`config.mk`:
```
export PLATFORM = ihp-sg13g2
export DESIGN_NAME = uart_byte_tx
export DESIGN_NICKNAME = d
export VERILOG_FILES = /design/src/rtl/uart_byte_tx.sv
export SDC_FILE = /design/constraint.sdc
export NUM_CORES = 1
export LEC_CHECK = 0
export BUFFER_PORTS_ARGS = -buffer_cell sg13g2_buf_1
export CAP_MARGIN = 20
export CORE_ASPECT_RATIO = 1.25
export CORE_MARGIN = 20
export CORE_UTILIZATION = 60
export CTS_BUF_LIST = sg13g2_buf_16
export DETAILED_ROUTE_END_ITERATION = 10
export GPL_TIMING_DRIVEN = 0
export PLACE_DENSITY = 0.82
export SKIP_CTS_REPAIR_TIMING = 1
export SKIP_LAST_GASP = 1
export SLEW_MARGIN = 15
export SYNTH_ARGS = -nofsm -noshare
export SYNTH_HDL_FRONTEND = slang
export SYNTH_SLANG_ARGS = --single-unit
```
`constraint.sdc`:
```
create_clock -name Clk -period 1.8 [get_ports Clk]
set_input_delay 0.36 -clock Clk [delete_from_list [all_inputs] [get_ports Clk]]
set_output_delay 0.36 -clock Clk [all_outputs]
set_load 0.01 [all_outputs]
```
`src/rtl/uart_byte_tx.sv`:
```
// -----------------------------------------------------------------------------
// uart_byte_tx
//
// Purpose:
//   8N1 serial transmitter for one byte per request. It sits downstream of the
//   32-bit-to-byte sequencer in Key_Cnt. A frame is a start bit (0), eight data
//   bits LSB first, and a stop bit (1). Every bit lasts D clock cycles, where D
//   is taken from a small baud table when the request is accepted. Tx_Done
//   pulses for one cycle at the end of the frame so the sequencer can move on
//   to the next byte.
//
// Ports:
//   Clk        in   system clock
//   Rst_n      in   asynchronous active-low reset
//   Send_en    in   start request, one-cycle pulse, sampled only while idle
//   data_byte  in   [7:0] byte to send, captured together with an accepted Send_en
//   baud_set   in   [2:0] 0=9600 1=19200 2=38400 3=57600 4=115200 5..7=9600
//   Rs232_Tx   out  serial line, registered, idles high
//   Tx_Done    out  one-cycle pulse at the end of a frame
//   uart_state out  busy flag, high while a frame is in progress
// -----------------------------------------------------------------------------
module uart_byte_tx #(
    parameter int CLK_FREQ = 50_000_000
) (
    input  logic       Clk,
    input  logic       Rst_n,
    input  logic       Send_en,
    input  logic [7:0] data_byte,
    input  logic [2:0] baud_set,
    output logic       Rs232_Tx,
    output logic       Tx_Done,
    output logic       uart_state
);

    localparam logic IDLE = 1'b0;
    localparam logic SEND = 1'b1;

    // Bit periods in clock cycles. Integer division truncates.
    localparam logic [12:0] DIV_9600   = 13'(CLK_FREQ / 9600);
    localparam logic [12:0] DIV_19200  = 13'(CLK_FREQ / 19200);
    localparam logic [12:0] DIV_38400  = 13'(CLK_FREQ / 38400);
    localparam logic [12:0] DIV_57600  = 13'(CLK_FREQ / 57600);
    localparam logic [12:0] DIV_115200 = 13'(CLK_FREQ / 115200);

    logic        r_state;
    logic        r_tx;
    logic        r_done;
    logic [7:0]  r_data;
    logic [12:0] r_div;
    logic [12:0] r_div_cnt;
    logic [3:0]  r_bit_idx;
    logic [12:0] w_div_sel;
    logic        w_bit_end;

    always_comb begin
        w_div_sel = DIV_9600;
        case (baud_set)
            3'd1:    w_div_sel = DIV_19200;
            3'd2:    w_div_sel = DIV_38400;
            3'd3:    w_div_sel = DIV_57600;
            3'd4:    w_div_sel = DIV_115200;
            default: w_div_sel = DIV_9600;
        endcase
    end

    // This is the last cycle of the current bit period.
    assign w_bit_end = (r_div_cnt == r_div - 13'd1);

    always_ff @(posedge Clk or negedge Rst_n) begin
        if (!Rst_n) begin
            r_state   <= IDLE;
            r_tx      <= 1'b1;
            r_done    <= 1'b0;
            r_data    <= 8'd0;
            r_div     <= 13'd0;
            r_div_cnt <= 13'd0;
            r_bit_idx <= 4'd0;
        end else begin
            r_done <= 1'b0;
            case (r_state)
                IDLE: begin
                    r_tx <= 1'b1;
                    if (Send_en) begin
                        // Capture the data and the divider now. Later changes
                        // to the inputs do not affect this frame.
                        r_data    <= data_byte;
                        r_div     <= w_div_sel;
                        r_state   <= SEND;
                        r_tx      <= 1'b0;
                        r_div_cnt <= 13'd0;
                        r_bit_idx <= 4'd0;
                    end
                end
                SEND: begin
                    if (r_bit_idx > 4'd9) begin
                        // The index cannot be valid here. Return to idle.
                        r_state   <= IDLE;
                        r_tx      <= 1'b1;
                        r_div_cnt <= 13'd0;
                        r_bit_idx <= 4'd0;
                    end else if (w_bit_end) begin
                        r_div_cnt <= 13'd0;
                        if (r_bit_idx == 4'd9) begin
                            // The stop bit has run for its full period.
                            r_state   <= IDLE;
                            r_done    <= 1'b1;
                            r_tx      <= 1'b1;
                            r_bit_idx <= 4'd0;
                        end else begin
                            r_bit_idx <= r_bit_idx + 4'd1;
                            // Leaving bit b drives bit b+1. For b = 0..7 that
                            // is data[b]. Leaving data bit 7 drives the stop bit.
                            if (r_bit_idx == 4'd8)
                                r_tx <= 1'b1;
                            else
                                r_tx <= r_data[r_bit_idx[2:0]];
                        end
                    end else begin
                        r_div_cnt <= r_div_cnt + 13'd1;
                    end
                end
            endcase
        end
    end

    assign Rs232_Tx   = r_tx;
    assign Tx_Done    = r_done;
    assign uart_state = r_state;

endmodule

```
# == After elaboration in Yosys (flattened, before gate mapping) ==
# Cells that the tools add are included.
# Widths: inputs -> output; s select.
# totals
regBits,41
output_inout_bits,3
elab_cells,51
# classes
addsub,3
n_lt_le_gt_ge,2
n_eq_ne,9
n_mux,27
bitwise,1
reduce_logical,2
# op_table
cell,count
$pmux 13 s4,1
$mux 13,3
$pmux 13 s2,1
$mux 4,4
$mux 1,14
$add 13x1->13 const B,1
$eq 13x13->1,1
$sub 13x1->13 const B,1
$eq 4x4->1 const B,2
$pmux 4 s2,1
$eq 3x2->1 const B,2
$add 4x1->4 const B,1
$gt 4x4->1 const B,1
$lt 3x4->1 const B,1
$pmux 1 s2,2
$reduce_and 2->1,2
$bmux 1 s3,1
$eq 3x1->1 const B,1
$eq 3x3->1 const B,1
$ne 3x1->1 const B,1
$ne 2x2->1 const B,1
$not 1->1,1

# == Depth between registers and ports, before layout ==
# Gate-level depths: netlist of the first run.
# logic_depth
word_depth,7
depth_mapped,7
depth_no_buf,7

# == Worst setup path after synthesis of the first run ==
# Ideal clock, no wire load.
# synth_path
path_type,register -> register
start,reg r_div[1]
end,reg r_bit_idx[1]
t_arrival_ns,1.340
path_slack_ns,0.340
stages_incl_launch_ff,8
path_buffers,0
period_less_slack_ns,1.460
cell_sequence,dfrbpq_1 -> nor4_2 -> nand4_1 -> mux2_1 -> and4_2 -> nand3_1 -> or4_1 -> nand3_1
# synth_between
elab_chain_len,4
# synth_lines
item,line,rtl
from (decl),49,logic [12:0] r_div;
from (signal assigned),87,r_div <= w_div_sel;
$sub 13x1->13,67,assign w_bit_end = (r_div_cnt == r_div - 13'd1);
$eq 13x13->1,67,
$ne 3x1->1 (no source line),--,
$reduce_and 2->1 (no source line),--,
to (signal assigned),110,r_bit_idx <= r_bit_idx + 4'd1;
to (decl),51,logic [3:0] r_bit_idx;
# Every way passes these cells.
# A chain may end at the register's enable or synchronous reset.

# == Worst setup path in the final report of the first run ==
# layout_path
start,reg r_div[2]
end,reg r_bit_idx[0]
# Same word-level chain as after synthesis.

==> flow_summary.toml, run 1 <==
[sta]
relSlewSlack_pct = 89.6
min_tclk_post_route_ns = 1.65
share_of_the_clock_period_used_by_the_worst_path_pct = 91.9
timing.clock.skew_ns = 0.00348
final_max_slew_viol_count = 0
setup_viol = 0
tightest_slew_ns = 0.262
number_of_hold_slack_violations_in_the_final_timing_report = 0
pins_over_their_fanout_limit = 0
highest_attainable_clock_frequency_mhz = 604
grt_setup_unrepaired = "false"

[detailed_routing]
drt-vias-per-instance = 6.44
route.detailed.wl_per_inst_um = 23.9
drt-initial-drc-count = 86
route.layer.metal2.wl_um = 3960
ant_nets = 0
routed-wl-metal4_um = 95
totalWireLength_um = 6580
wl_metal3_um = 2530
num_vias = 1770
detailedRoute.firstPassIterationCount = 4
drc_errors = 0
route.top_layer_used = "Metal4"

[critical_path]
critPathLaunchType = "flop"
critical_path.max_stage_delay_ns = 0.23
required_ns = 1.83
cpMaxStageDelayCell = "dfrbpq_1"
crit_path_end_kind = "flop"
critPathKind = "reg2reg"
cp.arrival_ns = 1.68
timing.critical_path.fanout_max = 8
path_cells = "nor4_2 > buf_2 > buf_1 > a221oi_1 > nor4_1 > a21oi_2 > a21oi_2 > nor2_2 > buf_2 > o21ai_1"

[die]
initial_core_util_pct = 63.9
die_width_um = 114
taps = 0
floorplan.die.height_um = 132
coreArea_mm2 = 0.00634
dieArea_mm2 = 0.0150
io_pins = 17
floorplan.rows = 23

[pwr]
worst_ir_drop_on_vdd_mv = 6.25
cellLeakagePower_nw = 137
power_density_mw_per_mm2 = 644

[cells_and_area]
layout-drive-gt1-share_pct = 6.55
num-fill-cells = 269
final_area_mm2 = 0.00468
layout-area-overhead-vs-synth_pct = 15.5
num-nets-final = 291
num_antenna_cells = 0
layout.core_utilization_pct = 73.8
final_cell_count_no_fill = 275

[yosys]
yosysTopAreaCellShare_pct = 48.4
synthesis.area_per_instance_um2 = 17.2
yosys-top-cells-count = "40 x dfrbpq_1, 20 x nand2_1, 19 x nor2_1"
sequential_to_total_area_share_from_yosys_stat_pct = 48.4
yosys.area.top_type = "dfrbpq_1"
yosysWarningCount = 1
synthMostInstantiatedCell = "dfrbpq_1"
synth.top_cells.by_area = "dfrbpq_1 48%, mux2_1 6.3%, xnor2_1 5.7%, nand2_1 3.6%, nor2_1 3.4%"
number_of_different_library_cells_in_the_post_synthesis_netlist = 32
synth_nets = 250
syn-instance-count = 236
synth_ff_type = "dfrbpq_1"
synth.cell_area_mm2 = 0.00405
synth-seq-cells = 40

[global_route]
groute.usage.overall_pct = 6.44
gr-total-overflow = 0
grt_pass1_wl_um = 10500
number_of_global_route_vias_before_repair = 1757
grt_max_degree = 9
initial_antenna_violation_count = 0

[clock_network]
max-clock-path-buffers = 2
cts_num_sinks = 40
clock_tree_from_tritoncts = "built"
clock_network_latency_to_the_later_pin_of_the_worst_skew_pair_ns = 0.16
count_of_h_tree_levels_built_during_cts = 3
cts_root_buffer = "buf_16"
clk_pin_slew_worst_paths_ns = 0.02
numCtsBuffers = 9

[outcome]
status = "finished clean"

[placement]
detailed_place.area_mm2 = 0.00425
routability_congestion = 0.456
placement.io_buffers = 15
count_of_placed_standard_cells_including_taps = 264
hpwl_um = 5010

[min_path]
min-delay-path-class = "reg2reg"

[run]
maxCapViolCount = 0
## cells in the final DEF, fill, tap and decap left out, types with 3 or more instances in the layout
cell / synthesis / layout
a21o_1: 7 / 7
a21oi_1: 9 / 9
a221oi_1: 4 / 4
and2_1: 4 / 4
buf_1: 5 / 33
buf_16: 0 / 9
dfrbpq_1: 40 / 40
inv_1: 13 / 13
mux2_1: 14 / 14
nand2_1: 20 / 20
nand2b_1: 10 / 10
nand3_1: 12 / 12
nand4_1: 5 / 5
nor2_1: 19 / 19
nor2b_1: 4 / 4
nor3_1: 8 / 8
nor4_1: 3 / 3
o21ai_1: 15 / 15
or2_1: 5 / 5
xnor2_1: 16 / 16
xor2_1: 7 / 7
## per-layer routing
| layer | vias to the layer above | track usage (%) |
|---|---|---|
| Metal5 | - | 0 |
| Metal4 | 0 | 0 |
| Metal3 | 21 | 9.20 |
| Metal2 | 815 | 17.5 |
| Metal1 | 934 | - |
## metrics by stage
stage / power (mW) / worst slack, ns / hold slack [ns] / setup TNS (ns)
final: 3.02 / 0.145 / 0.299 / 0
after global routing: 3.13 / 0.0426 / 0.320 / 0
after CTS: 3.03 / -0.0520 / 0.305 / -0.362
after detailed placement: 2.02 / -0.0374 / 0.286 / -0.193
after global placement: 1.99 / 0.0661 / 0.281 / 0
after floorplan: 1.90 / 0.340 / 0.270 / 0
## layout make-up
| cell class | instances | area (µm²) | share of cell area, % |
|---|---|---|---|
| Multi-Input combinational cell | 178 | 1980 | 42.4 |
| Sequential cell | 40 | 1960 | 41.9 |
| Clock buffer | 9 | 408 | 8.72 |
| Timing Repair Buffer | 30 | 221 | 4.73 |
| Inverter | 13 | 70.8 | 1.51 |
| Buffer | 5 | 36.3 | 0.775 |
## final timing paths
check,start,to,slack (ns),depth (start not counted)
max,r_div[2],r_bit_idx[0],0.15,10
min,Rs232_Tx,Rs232_Tx,0.30,2
max reg2reg,r_div[2],r_bit_idx[0],0.15,10
min reg2reg,Rs232_Tx,Rs232_Tx,0.30,2
max in group asynchronous,Rst_n,r_data[5],0.68,4
min in group asynchronous,Rst_n,r_div[8],0.56,2
## power by group
part / total [mW] / internal, mW / switching [mW]
combinational: 0.451 / 0.241 / 0.211
clock: 0.995 / 0.724 / 0.270
sequential: 1.57 / 1.45 / 0.122
total: 3.02 / 2.41 / 0.603
## cells by family after synthesis
kind of cell / count (synthesis) / synth area share [%]
multiplexers: 16 / 8.15
AND/OR/NAND/NOR: 101 / 22.6
buffers and inverters: 18 / 2.64
AO/OA/AOI/OAI: 38 / 9.99
XOR/XNOR: 23 / 8.24
flip-flops: 40 / 48.4
## critical path: cells and delay by family (launching register included)
kind / cells / cell delay, ns
AOI/OAI and AO/OA: 4 / 0.47
buffers and inverters: 3 / 0.37
DFF: 1 / 0.23
and+or+nand+nor: 3 / 0.45
## registers in the layout, indices dropped and copies added, names as in the netlist
register    count
r_data          8
r_bit_idx       4
r_div          12
Tx_Done         1
Rs232_Tx        1
r_div_cnt      13
uart_state      1
Power figures use the tool's default switching activity.
==> inputs of run 2 (changes only) <==
REMOVE_ABC_BUFFERS = 1   (was default)
==> flow_summary.toml, run 2 (same netlist as run 1, synthesis figures left out) <==
[detailed_routing]
drt-initial-drc-count = 111
route.detailed.wl_per_inst_um = 25.4
ant_nets = 0
num_vias = 1800
detailedRoute.firstPassIterationCount = 4
totalWireLength_um = 6930
drt-vias-per-instance = 6.59
drc_errors = 0

[sta]
grt_setup_unrepaired = "false"
tightest_slew_ns = 0.236
pins_over_their_fanout_limit = 0
setup_viol = 0
final_max_slew_viol_count = 0
relSlewSlack_pct = 90.6
min_tclk_post_route_ns = 1.65
highest_attainable_clock_frequency_mhz = 604
timing.clock.skew_ns = 0.00350
setup_total_negative_slack_ns = 0
share_of_the_clock_period_used_by_the_worst_path_pct = 91.9
number_of_hold_slack_violations_in_the_final_timing_report = 0

[placement]
count_of_placed_standard_cells_including_taps = 263
routability_congestion = 0.457
placement.io_buffers = 16
hpwl_um = 5160

[cells_and_area]
num-nets-final = 289
num-fill-cells = 270
final_cell_count_no_fill = 273
largest_registers = "r_div_cnt: 13 flops, r_div: 12 flops, r_data: 8 flops"
layout-drive-gt1-share_pct = 6.59
layout.core_utilization_pct = 73.8
largest_register_ff_count = 13
multi_input_comb_area_mm2 = 0.00198
register_area_mm2 = 0.00196
final_common_cell = "dfrbpq_1"
layout-area-overhead-vs-synth_pct = 15.5
num_antenna_cells = 0
layout.cells.most_common_list = "40 x dfrbpq_1, 31 x buf_1, 20 x nand2_1"
top_register = "r_div_cnt"

[clock_network]
cts_num_sinks = 40
cts_root_buffer = "buf_16"
clock_tree_from_tritoncts = "built"
clock_network_latency_to_the_later_pin_of_the_worst_skew_pair_ns = 0.16
clk_pin_slew_worst_paths_ns = 0.02
max-clock-path-buffers = 2
numCtsBuffers = 9
count_of_h_tree_levels_built_during_cts = 3

[min_path]
min-delay-path-class = "reg2reg"
worst_hold_path.num_cells = 2

[pwr]
cellLeakagePower_nw = 138
worst_ir_drop_on_vdd_mv = 4.22
power_density_mw_per_mm2 = 649

[critical_path]
cp.arrival_ns = 1.69
critical_path.max_stage_delay_ns = 0.23
timing.critical_path.fanout_max = 8
required_ns = 1.84
critical_path.top_delay_family = "simple AND/OR/NAND/NOR gates"
cpMaxStageDelayCell = "dfrbpq_1"
critPathKind = "reg2reg"
crit_path_end_kind = "flop"
rrSetupSlack_ns = 0.15
path_cells = "nor4_2 > buf_8 > nand4_1 > mux2_1 > and4_2 > a21oi_2 > nor2_2 > buf_2 > nor2_1"
worstPathBufferInverterCount = 2
worst_r2r_path_depth = 9
critPathLaunchType = "flop"
cp.depth = 9

[die]
initial_core_util_pct = 63.9
floorplan.rows = 23
floorplan.die.height_um = 132
coreArea_mm2 = 0.00634
taps = 0
io_pins = 17
die_width_um = 114
dieArea_mm2 = 0.0150

[outcome]
status = "finished clean"

[global_route]
grt_pass1_wl_um = 11100
initial_antenna_violation_count = 0
groute.usage.overall_pct = 6.88
gr-total-overflow = 0
grt_max_degree = 9
number_of_global_route_vias_before_repair = 1695

[run]
maxCapViolCount = 0
run 2: power by group:
group,switching [mW],total (mW),internal (mW)
combinational,0.206,0.447,0.241
clock,0.283,1.01,0.725
sequential,0.138,1.59,1.45
total,0.627,3.04,2.41
run 2: layer usage:
layer | routed length [µm] | global-route usage [%]
Metal5 | 0 | 0
Metal4 | 378 | 0
Metal3 | 2480 | 8.28
Metal2 | 4080 | 20.6
run 2: worst paths after layout:
| path | start | to |
|---|---|---|
| worst max-delay path | r_div[2] | r_div_cnt[7] |
| worst min-delay path | Rs232_Tx | Rs232_Tx |
| worst max register to register | r_div[2] | r_div_cnt[7] |
| worst min register to register | Rs232_Tx | Rs232_Tx |
| max in group asynchronous | Rst_n | r_div[6] |
| min in group asynchronous | Rst_n | r_div_cnt[4] |
run 2: metrics by stage:
step,setup WS (ns),instance area (µm²),power (mW),hold WS (ns)
after floorplan,0.340,4020,1.90,0.270
after global placement,0.0640,4130,1.99,0.280
after detailed placement,-0.0309,4250,2.02,0.290
after CTS,-0.0382,4660,3.05,0.295
after global routing,0.0328,4680,3.15,0.313
final,0.145,4680,3.04,0.289
run 2: layout make-up:
type | instances | share of cell area [%]
clock buffers | 9 | 8.72
inverters | 13 | 1.51
multi-input cells | 178 | 42.4
repair buffers | 33 | 5.50
flip-flops and latches | 40 | 41.9
run 2: worst register-to-register path: cells and delay by family, from the launching register on:
family | cells | stage delay [ns]
compound gates | 1 | 0.14
buf+inv | 2 | 0.29
flops | 1 | 0.23
mux | 1 | 0.19
simple gates | 5 | 0.69
==> inputs of run 3 (changes only) <==
CORE_ASPECT_RATIO = 1.1   (was 1.25)
==> flow_summary.toml, run 3 (same netlist as run 1, synthesis figures left out) <==
[cells_and_area]
top_register = "r_div_cnt"
largest_registers = "r_div_cnt: 13 flops, r_div: 12 flops, r_data: 8 flops"
layout-drive-gt1-share_pct = 6.23
multi_input_comb_area_mm2 = 0.00198
final_common_cell = "dfrbpq_1"
num_antenna_cells = 0
num-nets-final = 289
layout-area-overhead-vs-synth_pct = 15.1
num-fill-cells = 292
layout.cells.most_common_list = "40 x dfrbpq_1, 32 x buf_1, 20 x nand2_1"
largest_register_ff_count = 13
final_area_mm2 = 0.00466
register_area_mm2 = 0.00196

[clock_network]
clock_network_latency_to_the_later_pin_of_the_worst_skew_pair_ns = 0.16
clk_pin_slew_worst_paths_ns = 0.02
numCtsBuffers = 9
cts_num_sinks = 40
max-clock-path-buffers = 2
count_of_h_tree_levels_built_during_cts = 3
clock_tree_from_tritoncts = "built"
cts_root_buffer = "buf_16"

[detailed_routing]
wl_metal3_um = 2610
drt-vias-per-instance = 6.22
routed-wl-metal4_um = 149
route.detailed.wl_per_inst_um = 22.5
ant_nets = 0
drt-initial-drc-count = 61
totalWireLength_um = 6150
detailedRoute.firstPassIterationCount = 4
num_vias = 1699
route.layer.metal2.wl_um = 3390
drc_errors = 0

[global_route]
initial_antenna_violation_count = 0
grt_pass1_wl_um = 10200
gr-total-overflow = 0
groute.usage.overall_pct = 6.23
number_of_global_route_vias_before_repair = 1687
grt_max_degree = 9

[sta]
share_of_the_clock_period_used_by_the_worst_path_pct = 93.2
min_tclk_post_route_ns = 1.68
pins_over_their_fanout_limit = 0
number_of_hold_slack_violations_in_the_final_timing_report = 0
setup_total_negative_slack_ns = 0
relSlewSlack_pct = 91.0
timing.clock.skew_ns = 0.00249
highest_attainable_clock_frequency_mhz = 596
tightest_slew_ns = 0.226
setup_viol = 0
final_max_slew_viol_count = 0

[critical_path]
critPathKind = "reg2reg"
required_ns = 1.84
cp.arrival_ns = 1.72
critPathLaunchType = "flop"
timing.critical_path.fanout_max = 8
crit_path_end_kind = "flop"
rrSetupSlack_ns = 0.12

[pwr]
design_power_total_mw = 3.01
power_density_mw_per_mm2 = 644
worst_ir_drop_on_vdd_mv = 5.92
cellLeakagePower_nw = 143

[die]
io_pins = 17
floorplan.rows = 22
floorplan.die.height_um = 126
dieArea_mm2 = 0.0149
taps = 0
die_width_um = 118
coreArea_mm2 = 0.00647
initial_core_util_pct = 62.7

[min_path]
min-delay-path-class = "reg2reg"

[placement]
detailed_place.area_mm2 = 0.00423
routability_congestion = 0.498
placement.io_buffers = 16
hpwl_um = 4620

[outcome]
status = "finished clean"

[run]
maxCapViolCount = 0
-- run 3: cell type report --
cell class | count | share of cell area [%]
inverters | 13 | 1.52
clock buffers | 9 | 8.75
flip-flops and latches | 40 | 42.0
multi-input cells | 178 | 42.6
repair buffers | 33 | 5.17
-- run 3: final timing paths --
kind,from,end,cells past startpoint
max in group asynchronous,Rst_n,r_div[6],4
min reg2reg,Rs232_Tx,Rs232_Tx,2
min,Rs232_Tx,Rs232_Tx,2
max,r_div[1],r_div_cnt[12],9
min in group asynchronous,Rst_n,r_div_cnt[9],2
max reg2reg,r_div[1],r_div_cnt[12],9
-- run 3: critical path, cell delays in order (launching register included) --
cell and delay (ns):
dfrbpq_1 0.22, nor4_2 0.25, buf_1 0.14, nand3_1 0.10
xnor2_1 0.15, and4_2 0.23, a21oi_2 0.13, nor2_2 0.11
buf_2 0.16, nor2_1 0.07
-- run 3: metal layers --
metal	track usage, %	vias up	share of wire (%)
Metal1	-	936	-
Metal2	17.0	732	55
Metal3	8.99	31	42
Metal4	0	0	2.4
Metal5	0	-	0
-- run 3: power breakdown --
group / switching, mW / internal (mW)
Clock: 0.269 / 0.724
Combinational: 0.193 / 0.238
Sequential: 0.133 / 1.45
Total: 0.595 / 2.41
-- run 3: per-stage QoR --
step	std cells	util, %	setup slack (ns)	hold WS (ns)
5_1_grt	273	72.1	-0.0230	0.315
6_report	273	72.1	0.123	0.285
4_1_cts	270	71.8	-0.0530	0.291
2_1_floorplan	231	-	0.340	0.270
3_3_place_gp	247	63.9	0.0814	0.280
3_5_place_dp	261	65.5	-0.0321	0.285
